`src/rtl/rr_mux8_arbiter.sv`:
```
// rtl/rr_mux8_arbiter.sv - round-robin arbiter owning the select of an 8:1 single-bit mux
module rr_mux8_arbiter #(
    parameter int unsigned MAX_HOLD = 4
) (
    input  logic       clk,
    input  logic       rst_n,
    input  logic [7:0] req,
    input  logic [7:0] data_in,
    output logic [7:0] grant,
    output logic [2:0] sel,
    output logic       busy,
    output logic       out
);

    typedef enum logic {
        IDLE  = 1'b0,
        GRANT = 1'b1
    } state_t;

    state_t     state, state_n;
    logic [7:0] grant_n;
    logic [2:0] sel_n;
    logic       busy_n;
    logic [3:0] hold_cnt, hold_n;
    logic [2:0] last, last_n;

    logic [7:0] cand;
    logic       other_pending;
    logic       hold_expired;
    logic       release_now;

    // First set bit of mask, scanning upward from start with 3-bit wrap.
    function automatic logic [2:0] rr_pick(input logic [2:0] start, input logic [7:0] mask);
        logic [2:0] idx;
        logic       found;
        rr_pick = start;
        found   = 1'b0;
        for (int k = 0; k < 8; k++) begin
            idx = start + 3'(k);
            if (!found && mask[idx]) begin
                rr_pick = idx;
                found   = 1'b1;
            end
        end
    endfunction

    assign cand          = req & ~grant;
    assign other_pending = |cand;
    assign hold_expired  = (hold_cnt == 4'(MAX_HOLD));
    assign release_now   = !req[sel] || (hold_expired && other_pending);

    always_comb begin
        state_n = state;
        grant_n = grant;
        sel_n   = sel;
        busy_n  = busy;
        hold_n  = hold_cnt;
        last_n  = last;
        case (state)
            IDLE: begin
                if (req != 8'h00) begin
                    sel_n   = rr_pick(last + 3'd1, req);
                    grant_n = 8'(1) << sel_n;
                    busy_n  = 1'b1;
                    hold_n  = 4'd1;
                    last_n  = sel_n;
                    state_n = GRANT;
                end
            end
            GRANT: begin
                if (!release_now) begin
                    if (!hold_expired) begin
                        hold_n = hold_cnt + 4'd1;
                    end
                end else if (other_pending) begin
                    // Handover: the released requester is already masked out of cand.
                    sel_n   = rr_pick(sel + 3'd1, cand);
                    grant_n = 8'(1) << sel_n;
                    hold_n  = 4'd1;
                    last_n  = sel_n;
                end else begin
                    grant_n = 8'h00;
                    busy_n  = 1'b0;
                    hold_n  = 4'd0;
                    last_n  = sel;
                    state_n = IDLE;
                end
            end
            default: state_n = IDLE;
        endcase
    end

    always_ff @(posedge clk or negedge rst_n) begin
        if (!rst_n) begin
            state    <= IDLE;
            grant    <= 8'h00;
            sel      <= 3'd0;
            busy     <= 1'b0;
            hold_cnt <= 4'd0;
            last     <= 3'd7;
        end else begin
            state    <= state_n;
            grant    <= grant_n;
            sel      <= sel_n;
            busy     <= busy_n;
            hold_cnt <= hold_n;
            last     <= last_n;
        end
    end

    assign out = busy ? data_in[sel] : 1'b0;

endmodule

```
`config.mk`:
```
export PLATFORM = ihp-sg13g2
export DESIGN_NAME = rr_mux8_arbiter
export DESIGN_NICKNAME = d
export VERILOG_FILES = /design/src/rtl/rr_mux8_arbiter.sv
export SDC_FILE = /design/constraint.sdc
export NUM_CORES = 1
export LEC_CHECK = 0
export BUFFER_PORTS_ARGS = -buffer_cell sg13g2_buf_1
export CORE_AREA = 30 30 115 160
export DETAILED_ROUTE_END_ITERATION = 8
export DIE_AREA = 0 0 145 190
export PLACE_DENSITY = 0.88
export SLEW_MARGIN = 20
export SYNTH_ARGS = -nofsm -noshare
export SYNTH_HDL_FRONTEND = slang
export SYNTH_SLANG_ARGS = --single-unit
```
`constraint.sdc`:
```
create_clock -name clk -period 1.54 [get_ports clk]
set_clock_uncertainty 0.05 [all_clocks]
set_input_delay 0.077 -clock clk [delete_from_list [all_inputs] [get_ports clk]]
set_output_delay 0.077 -clock clk [all_outputs]
set_load 0.03 [all_outputs]
```
Word level (Yosys, flattened, before mapping)
Cells that the tools add are included.
{"block": "totals", "input_bits": 18, "output_inout_bits": 13, "regBits": 20, "word_cells": 212}
{"block": "op_classes", "eq_ne": 5, "n_bitwise": 3, "shift": 2, "magnitude_cmp": 17, "n_addsub": 17, "muxes": 126, "reduce_logical": 36}
{"cell": "$mux 1", "n": 75}
{"cell": "$lt 3x4->1 const B", "n": 17}
{"cell": "$mux 3", "n": 22}
{"cell": "$bmux 1 s3", "n": 18}
{"cell": "$add 3x3->3 const B", "n": 8}
{"cell": "$mux 8", "n": 3}
{"cell": "$pmux 8 s2", "n": 1}
{"cell": "$shl 1x3->8 const A", "n": 2}
{"cell": "$logic_and 1x1->1", "n": 15}
{"cell": "$logic_not 1->1", "n": 15}
{"cell": "$add 3x1->3 const B", "n": 4}
{"cell": "$add 3x2->3 const B", "n": 4}
{"cell": "$mux 4", "n": 3}
{"cell": "$and 8x8->8", "n": 1}
{"cell": "$not 8->8", "n": 1}
{"cell": "$pmux 4 s2", "n": 1}
{"cell": "$reduce_bool 8->1", "n": 1}
{"cell": "$reduce_or 8->1", "n": 1}
{"cell": "$pmux 3 s2", "n": 1}
{"cell": "$add 4x1->4 const B", "n": 1}
{"cell": "$eq 4x3->1 const B", "n": 1}
{"cell": "$ne 2x2->1 const B", "n": 2}
{"cell": "$pmux 1 s2", "n": 2}
{"cell": "$reduce_and 2->1", "n": 2}
{"cell": "5 further kinds", "n": 5}

Logic depth before layout (Yosys ltp)
Gate-level depths: netlist of run 1.
{"block": "depth", "depth_word": 54, "mapped_depth": 13, "mapped_depth_nobuf": 9}

Least setup slack after synthesis of run 1
OpenSTA, ideal clock, no wires.
{"block": "synth_path", "path_type": "register to register", "from": "register sel[1]", "to": "register sel[0]", "slack_ns": -0.216, "path_stages_with_launch": 12, "setup_ns": 0.119, "t_arrival_ns": 1.587, "synth_period_minus_slack_ns": 1.756, "cell_sequence": "dfrbpq_1 > buf_16 > inv_2 > buf_4 > mux4_1 > mux2_1 > and2_1 > or2_1 > a22oi_1 > nand2_1 > xnor2_1 > a21o_1"}
{"block": "synth_between", "elab_chain_cells": 52, "word_cells_on_any_way": 85, "classes_between": "add/sub: 8; eq/ne: 1; mux: 59; reduce/logical: 17"}
{"element": "start, declared", "line": "10", "text": "output logic [2:0] sel,"}
{"element": "start signal, assigned", "line": "104", "text": "sel <= sel_n;"}
{"element": "$add 3x1->3", "line": "77", "text": "sel_n = rr_pick(sel + 3'd1, cand);"}
{"element": "$bmux 1 s3", "line": "40", "text": "if (!found && mask[idx]) begin"}
{"element": "$mux 1 (not written as such)", "line": "40"}
{"element": "$mux 1", "line": "40"}
{"element": "$mux 1", "line": "75", "text": "end else if (other_pending) begin"}
{"element": "$mux 1", "line": "71", "text": "if (!release_now) begin"}
{"element": "$mux 1", "line": "59", "text": "case (state)"}
{"element": "$logic_not 1->1", "line": "40"}
{"element": "[... 36 more ...]"}
{"element": "$logic_and 1x1->1", "line": "40"}
{"element": "$mux 3", "line": "40"}
{"element": "$mux 3", "line": "75"}
{"element": "$mux 3", "line": "71"}
{"element": "$mux 3", "line": "59"}
{"element": "$mux 3", "line": "75"}
{"element": "$mux 3", "line": "71"}
{"element": "$pmux 3 s2", "line": "59"}
Parallel ways exist; a longest one is shown, timed or not. The select of a mux whose other input is x is not followed.
A chain may end at the register's enable or synchronous reset.

Worst setup path in the final report of run 1
{"block": "layout_path", "from": "register last[2]", "to": "register sel[0]"}
{"block": "layout_between", "elab_chain_cells": 43, "word_cells_on_any_way": 70, "classes_between": "add/sub: 8; mux: 48; reduce/logical: 14"}
{"element": "start, declared", "line": "25", "text": "logic [2:0] last, last_n;"}
{"element": "start signal, assigned", "line": "107", "text": "last <= last_n;"}
{"element": "$add 3x1->3 *", "line": "62", "text": "sel_n = rr_pick(last + 3'd1, req);"}
{"element": "$bmux 1 s3", "line": "40"}
{"element": "$mux 1 (not written as such)", "line": "40"}
{"element": "$mux 1", "line": "40"}
{"element": "$mux 1", "line": "61", "text": "if (req != 8'h00) begin"}
{"element": "$mux 1", "line": "59"}
{"element": "$logic_not 1->1", "line": "40"}
{"element": "$logic_and 1x1->1", "line": "40"}
{"element": "[... 27 more ...]"}
{"element": "$mux 1", "line": "59"}
{"element": "$logic_not 1->1", "line": "40"}
{"element": "$logic_and 1x1->1", "line": "40"}
{"element": "$mux 3 *", "line": "40"}
{"element": "$mux 3 *", "line": "61"}
{"element": "$mux 3 *", "line": "59"}
{"element": "$mux 3 *", "line": "61"}
{"element": "$pmux 3 s2 *", "line": "59"}
Mark *: on every way between the ends. The rest lies on a longest branch, timed or not. The select of a mux whose other input is x is not followed.

==> results of run 1 <==
kinds of logic (layout without fill, tap and decap cells):
kind of cell           count (synthesis)  in the layout  synth area share
flip-flops                            20             20             0.170
multiplexers                          47             47             0.224
buffers and inverters                 54            257            0.0983
XOR/XNOR                               5              5            0.0126
AO/OA/AOI/OAI                        119            119             0.212
AND/OR/NAND/NOR                      180            180             0.283
final timing paths:
check / to / depth (start not counted) / from / slack (ns)
setup / recovery: sel[0] / 13 / last[2] / -0.37
hold / removal: hold_cnt[2] / 1 / rst_n / 0.19
setup reg to reg: sel[0] / 13 / last[2] / -0.37
hold reg to reg: hold_cnt[3] / 2 / hold_cnt[3] / 0.26
max in group asynchronous: grant[3] / 2 / rst_n / 0.96
min in group clk: hold_cnt[3] / 2 / hold_cnt[3] / 0.26
metrics by stage:
stage / util / total power, W / cell area, um2 / TNS, ns / instances
after floorplan: - / 0.00499 / 5850 / -1.11 / 425
after global placement: 0.664 / 0.00661 / 7210 / -2.88 / 604
after detailed placement: 0.664 / 0.00689 / 7210 / -3.67 / 604
after CTS: 0.680 / 0.00733 / 7380 / -3.49 / 619
after global routing: 0.694 / 0.00806 / 7530 / -5.44 / 628
final: 0.694 / 0.00765 / 7530 / -4.43 / 628
cell type report:
cell class | count | area [um2] | share of cell area
Inverter | 13 | 83.5 | 0.0111
Multi-Input combinational cell | 351 | 4320 | 0.573
Sequential cell | 20 | 994 | 0.132
Timing Repair Buffer | 236 | 2040 | 0.271
Clock buffer | 8 | 94.3 | 0.0125
critical path: stages, from the launching register on:
cell and delay (ns):
dfrbpq_2 0.23, buf_8 0.11, mux2_1 0.19, nor2b_1 0.10
a22oi_1 0.13, buf_1 0.11, buf_1 0.06, nand4_1 0.13
a221oi_1 0.16, a221oi_1 0.07, buf_2 0.13, buf_2 0.10
o21ai_1 0.09, a21o_1 0.11
flip-flops by register name, indices dropped and copies added (netlist names):
signal    cells
grant         8
sel           3
last          3
busy          1
state         1
hold_cnt      4
synthesized netlist by cell type (13+ instances only):
master and instances:
a21oi_1 25, a22oi_1 27, and2_1 13, buf_2 16, dfrbpq_1 20, mux2_1 23, mux4_1 22, nand2_1 28
nand2b_1 17, nand3_1 13, nor2_1 35, nor2b_1 20, o21ai_1 46
metal layers:
metal   wire length [um]  part of all wire
Metal5                14           0.00078
Metal2              8540              0.47
Metal3              5490              0.30
Metal4              3960              0.22
repair_timing:
item | 4_1_cts | 5_1_grt
resized for setup | 10 | 20
hold buffers | 0 | 0
setup buffers | 8 | 10
endpoints found under the setup margin | 15 | 16
pin swaps | 7 | 15
power by group through the flow:
stage          Clock [W]  Sequential, W  Combinational, W
2_1_floorplan          0        0.00119           0.00380
3_3_place_gp           0        0.00117           0.00544
3_5_place_dp           0        0.00118           0.00571
4_1_cts         0.000268        0.00118           0.00589
5_1_grt         0.000291        0.00121           0.00656
6_report        0.000269        0.00120           0.00618
==> metrics.cfg, run 1 <==
[route]
drtIter0Drc=433
drcViolationCount=0
drt-vias-per-instance=7.26
avgRoutedWirePerCell_um=28.7
vias=4557
drtPass1Iterations=4
drt_wl_total_mm=18.0
ant_nets=0

[setup_path]
arrival_ns=1.92
cp.required_ns=1.55
crit_type=reg2reg
cp_max_fo=8
crit_path_end_kind=flop
start_kind=flop

[clock_tree]
cts_root_buf=buf_4
cts_tree=built
cts_sinks=20
clockBufferDepth=2
h-tree-depth=2
clkLatencyLatePin_ns=0.19
cts_buffers=5
clk_pin_slew_ns=0.05

[outcome]
violations=setup timing
status=finished with violations

[final_layout]
fillers=487
syn_to_final_growth_pct=30.3
layout_commonest_cell=buf_1
layout.cells.most_common_list=191 x buf_1, 46 x o21ai_1, 32 x nor2_1, 29 x buf_2, 27 x a22oi_1
drive_gt1_frac=0.154
fin_nets=645
diodes=0

[floorplan]
coreArea_mm2=0.0109
rows=34
nWellTaps=0
die-area_mm2=0.0276
die_w_um=145
io_pins=31
start_util=0.532
chipHeight_um=190

[global_route]
gr-total-overflow=0
busiest_layer=Metal2
grt_max_degree=9
grtUsageTotal=0.0846
antenna_found_initial=0
grtUsagemetal4=0.0300
use_metal3=0.0864
grt_pass1_wl_mm=27.1
grt_pass1_vias=4022
grt_use_metal2=0.246

[sta]
max_freq_mhz=524
hold_violations=0
whs_ns=0.189
post-route-period-util=1.24
final_max_slew_viol_count=0
fin_crit_ns=1.91
finalSetupViolCount=15
drv_fanout=0
grt_setup_unrepaired=true
worstMarginPinSlew_ns=0.293
max_slew_margin=0.883
worst_slack_ns=-0.369

[power_and_ir_drop]
power.density_mw_per_mm2=1020
swShare=0.451
ir_worst_vdd_v=0.0225
p_sw_w=0.00345
combPwrFrac=0.808
p_int_w=0.00420
p_leak_nw=272
share_seq_of_total_power=0.157
clkPwrFrac=0.035

[synthesis]
mappedNetlistNets=443
syn_inst=425
syn_area_per_cell_um2=13.6
post-synth-top-area-fraction=0.170
yosys.area.top_type=dfrbpq_1
syn_area_mm2=0.00578
yosysWarnings=1
synthFlopType=dfrbpq_1
synth_seq_area_share=0.170
netlist-cell-type-count=38
ys_seq_elements=20
synth_area_leaders=dfrbpq_1 17%, mux4_1 15%, mux2_1 7.2%, o21ai_1 7.2%, a22oi_1 5.1%

[placed_design]
pre_cts_ws_ns=-0.312
port_buffers=30
gp_congestion=0.535
dpl.hpwl_mm=14.6

[run]
drv_cap=0

[worst_hold_path]
hold_path.class=in2async

(Power assumes the default switching activity.)
==> inputs of run 2 (changes only) <==
ABC_AREA = 1   (was unset)
CORE_AREA = 30 30 127 130   (was 30 30 115 160)
DIE_AREA = 0 0 157 160   (was 0 0 145 190)
==> metrics.cfg, run 2 <==
[outcome]
status=finished with violations
violations=setup timing

[final_layout]
diodes=0  ; unchanged
fin_nets=750  ; +16%
syn_to_final_growth_pct=41.3
layout.cells.most_common_list=219 x buf_1, 99 x nand2_1, 79 x nand3_1, 51 x nor2_1, 47 x nand2_2
drive_gt1_frac=0.207  ; +0.0529
reg.largest.list=grant (8), hold_cnt (4)
largest_reg_flops=8  ; unchanged
fin_cells=733  ; +17%
top_register=grant
fillers=402  ; -17%
layout_commonest_cell=buf_1
design_area_mm2=0.00709  ; -5.9%

[global_route]
antenna_found_initial=0  ; unchanged
grt_max_degree=9  ; unchanged
grtUsageTotal=0.0800  ; -0.00456
gr-total-overflow=0  ; unchanged
grt_pass1_wl_mm=23.7  ; -12%
grt_pass1_vias=3849  ; -4.3%

[route]
drt-vias-per-instance=6.50  ; -10%
ant_nets=0  ; unchanged
drtPass1Iterations=5  ; +1
vias=4763  ; +4.5%
drtIter0Drc=534  ; +23%
drcViolationCount=0  ; unchanged
drt_wl_total_mm=18.4  ; +2.4%
avgRoutedWirePerCell_um=25.2  ; -12%

[sta]
finalSetupViolCount=19  ; +4
whs_ns=0.171  ; -0.0179 ns
final_max_slew_viol_count=0  ; unchanged
max_slew_margin=0.783  ; -0.0997
grt_setup_unrepaired=true
fin_crit_ns=2.13  ; +0.220 ns
max_freq_mhz=470  ; -10%
hold_violations=0  ; unchanged
worst_slack_ns=-0.589  ; -0.220 ns
fin_tns_setup_ns=-8.50  ; -4.06 ns
worstMarginPinSlew_ns=0.543  ; +0.250 ns
drv_fanout=0  ; unchanged
post-route-period-util=1.38  ; +0.143

[synthesis]
synth.most_common_cell=nand2_1
synth_area_leaders=dfrbpq_1 20%, nand2_1 18%, nand3_1 14%, nor2_1 10%, inv_1 5.4%
synth_seq_area_share=0.195  ; +0.0257
yosysWarnings=1  ; unchanged
synth-simple-area-share=0.547  ; +0.264
post-synth-top-area-fraction=0.195  ; +0.0257
syn_inst=492  ; +16%
netlist-cell-type-count=31  ; -18%
synthFlopType=dfrbpq_1
synth.area.mux_share=0  ; -0.224
ys_seq_elements=20  ; unchanged
synth_comb_area_leader=simple AND/OR/NAND/NOR gates
mappedNetlistNets=510  ; +15%
yosys.area.top_type=dfrbpq_1
syn_area_mm2=0.00502  ; -13%
synthXorXnorAreaFrac=0.0231  ; +0.0106
syn_area_per_cell_um2=10.2  ; -25%
synth_common_cells=127 x nand2_1, 79 x nand3_1, 72 x nor2_1
synth-compound-area-share=0.121  ; -0.0909

[clock_tree]
cts_tree=built
cts_sinks=20  ; unchanged
clk_pin_slew_ns=0.05  ; about the same
postCtsHoldBufs=0  ; unchanged
clkLatencyLatePin_ns=0.20  ; about the same
h-tree-depth=2  ; unchanged
clockBufferDepth=2  ; unchanged
cts_root_buf=buf_4
cts_buffers=5  ; unchanged

[setup_path]
worstReg2RegEnd=last[1]
arrival_ns=2.14  ; +0.22 ns
r2r_start=sel[0]
crit_type=reg2reg
r2r.worst_path.cells=19  ; +6
r2r_slack_ns=-0.59  ; -0.22 ns
cp_max_fo=7  ; -1
cp.required_ns=1.55  ; about the same
crit_path_end_kind=flop
start_kind=flop

[placed_design]
dpl-instance-area_mm2=0.00629  ; -13%
gp_congestion=0.509  ; -4.9%
port_buffers=30  ; unchanged
place_inst=676  ; +12%
dpl.hpwl_mm=11.9  ; -19%

[floorplan]
die-area_mm2=0.0251  ; -8.8%
io_pins=31  ; unchanged
chipHeight_um=160  ; -16%
nWellTaps=0  ; unchanged
die_w_um=157  ; +8.3%
start_util=0.529  ; -0.00314
coreArea_mm2=0.00948  ; -13%
rows=26  ; -24%

[run]
drv_cap=0  ; unchanged

[worst_hold_path]
hold_path.class=in2async

[run 2: metrics by stage]
stage                     utilization  worst slack [ns]
final                           0.748            -0.589
after CTS                       0.697            -0.350
after detailed placement        0.664            -0.448
after floorplan                     -            -0.303
after global placement          0.664            -0.318
after global routing            0.748            -0.687
[run 2: logic make-up after synthesis]
group	after synthesis
AO/OA/AOI/OAI	60
AND/OR/NAND/NOR	332
buffers and inverters	72
XOR/XNOR	8
flip-flops	20
[run 2: routing by layer]
layer | global-route usage | share of wire | routed length, um | vias up
Metal1 | - | - | - | 2102
Metal2 | 0.210 | 0.45 | 8260 | 2108
Metal3 | 0.112 | 0.37 | 6830 | 545
Metal4 | 0.00833 | 0.18 | 3340 | 8
Metal5 | 0 | 0.00065 | 12 | -
[run 2: how the worst max path moves through the flow]
| stage | slack [ns] | from | end | depth (start not counted) |
|---|---|---|---|---|
| after floorplan | -0.30 | sel[1] | grant[5] | 16 |
| after global placement | -0.32 | sel[0] | grant[4] | 16 |
| after detailed placement | -0.45 | sel[0] | grant[0] | 16 |
| after CTS | -0.35 | sel[0] | last[2] | 19 |
| after global routing | -0.69 | sel[0] | last[2] | 21 |
| final | -0.59 | sel[0] | last[1] | 19 |
[run 2: final cells by class]
type                       instances  area (um2)  area share
sequential                        20         989       0.139
inverter                          57         337      0.0476
timing repair buffer             248        1960       0.276
multi-input combinational        400        3710       0.524
clock buffer                       8        94.3      0.0133
[run 2: critical path: stages (launching register included)]
cell and delay (ns):
dfrbpq_2 0.24, buf_1 0.11, buf_2 0.12, nand3_1 0.07, nand3_1 0.14, nand3_1 0.10
nand2_1 0.12, inv_1 0.07, nand2_1 0.09, buf_1 0.10, nor3_2 0.13, nor2_1 0.08
nand2_2 0.05, nand2_2 0.06, nand2_2 0.06, nand2_2 0.09, buf_2 0.10, a21oi_2 0.09
nand2_2 0.08, o21ai_1 0.06
[run 2: timing repair]
| action | in CTS | in global routing |
|---|---|---|
| setup buffers | 14 | 35 |
| endpoints found under the setup margin | 19 | 19 |
| endpoints found under the hold margin | 0 | 0 |
| gates resized for setup | 32 | 52 |
| pin swaps | 23 | 45 |
Power of run 2 is left out: the tool's default activity adds up to more than one toggle a clock period on the data nets, which glitch-free logic cannot reach.
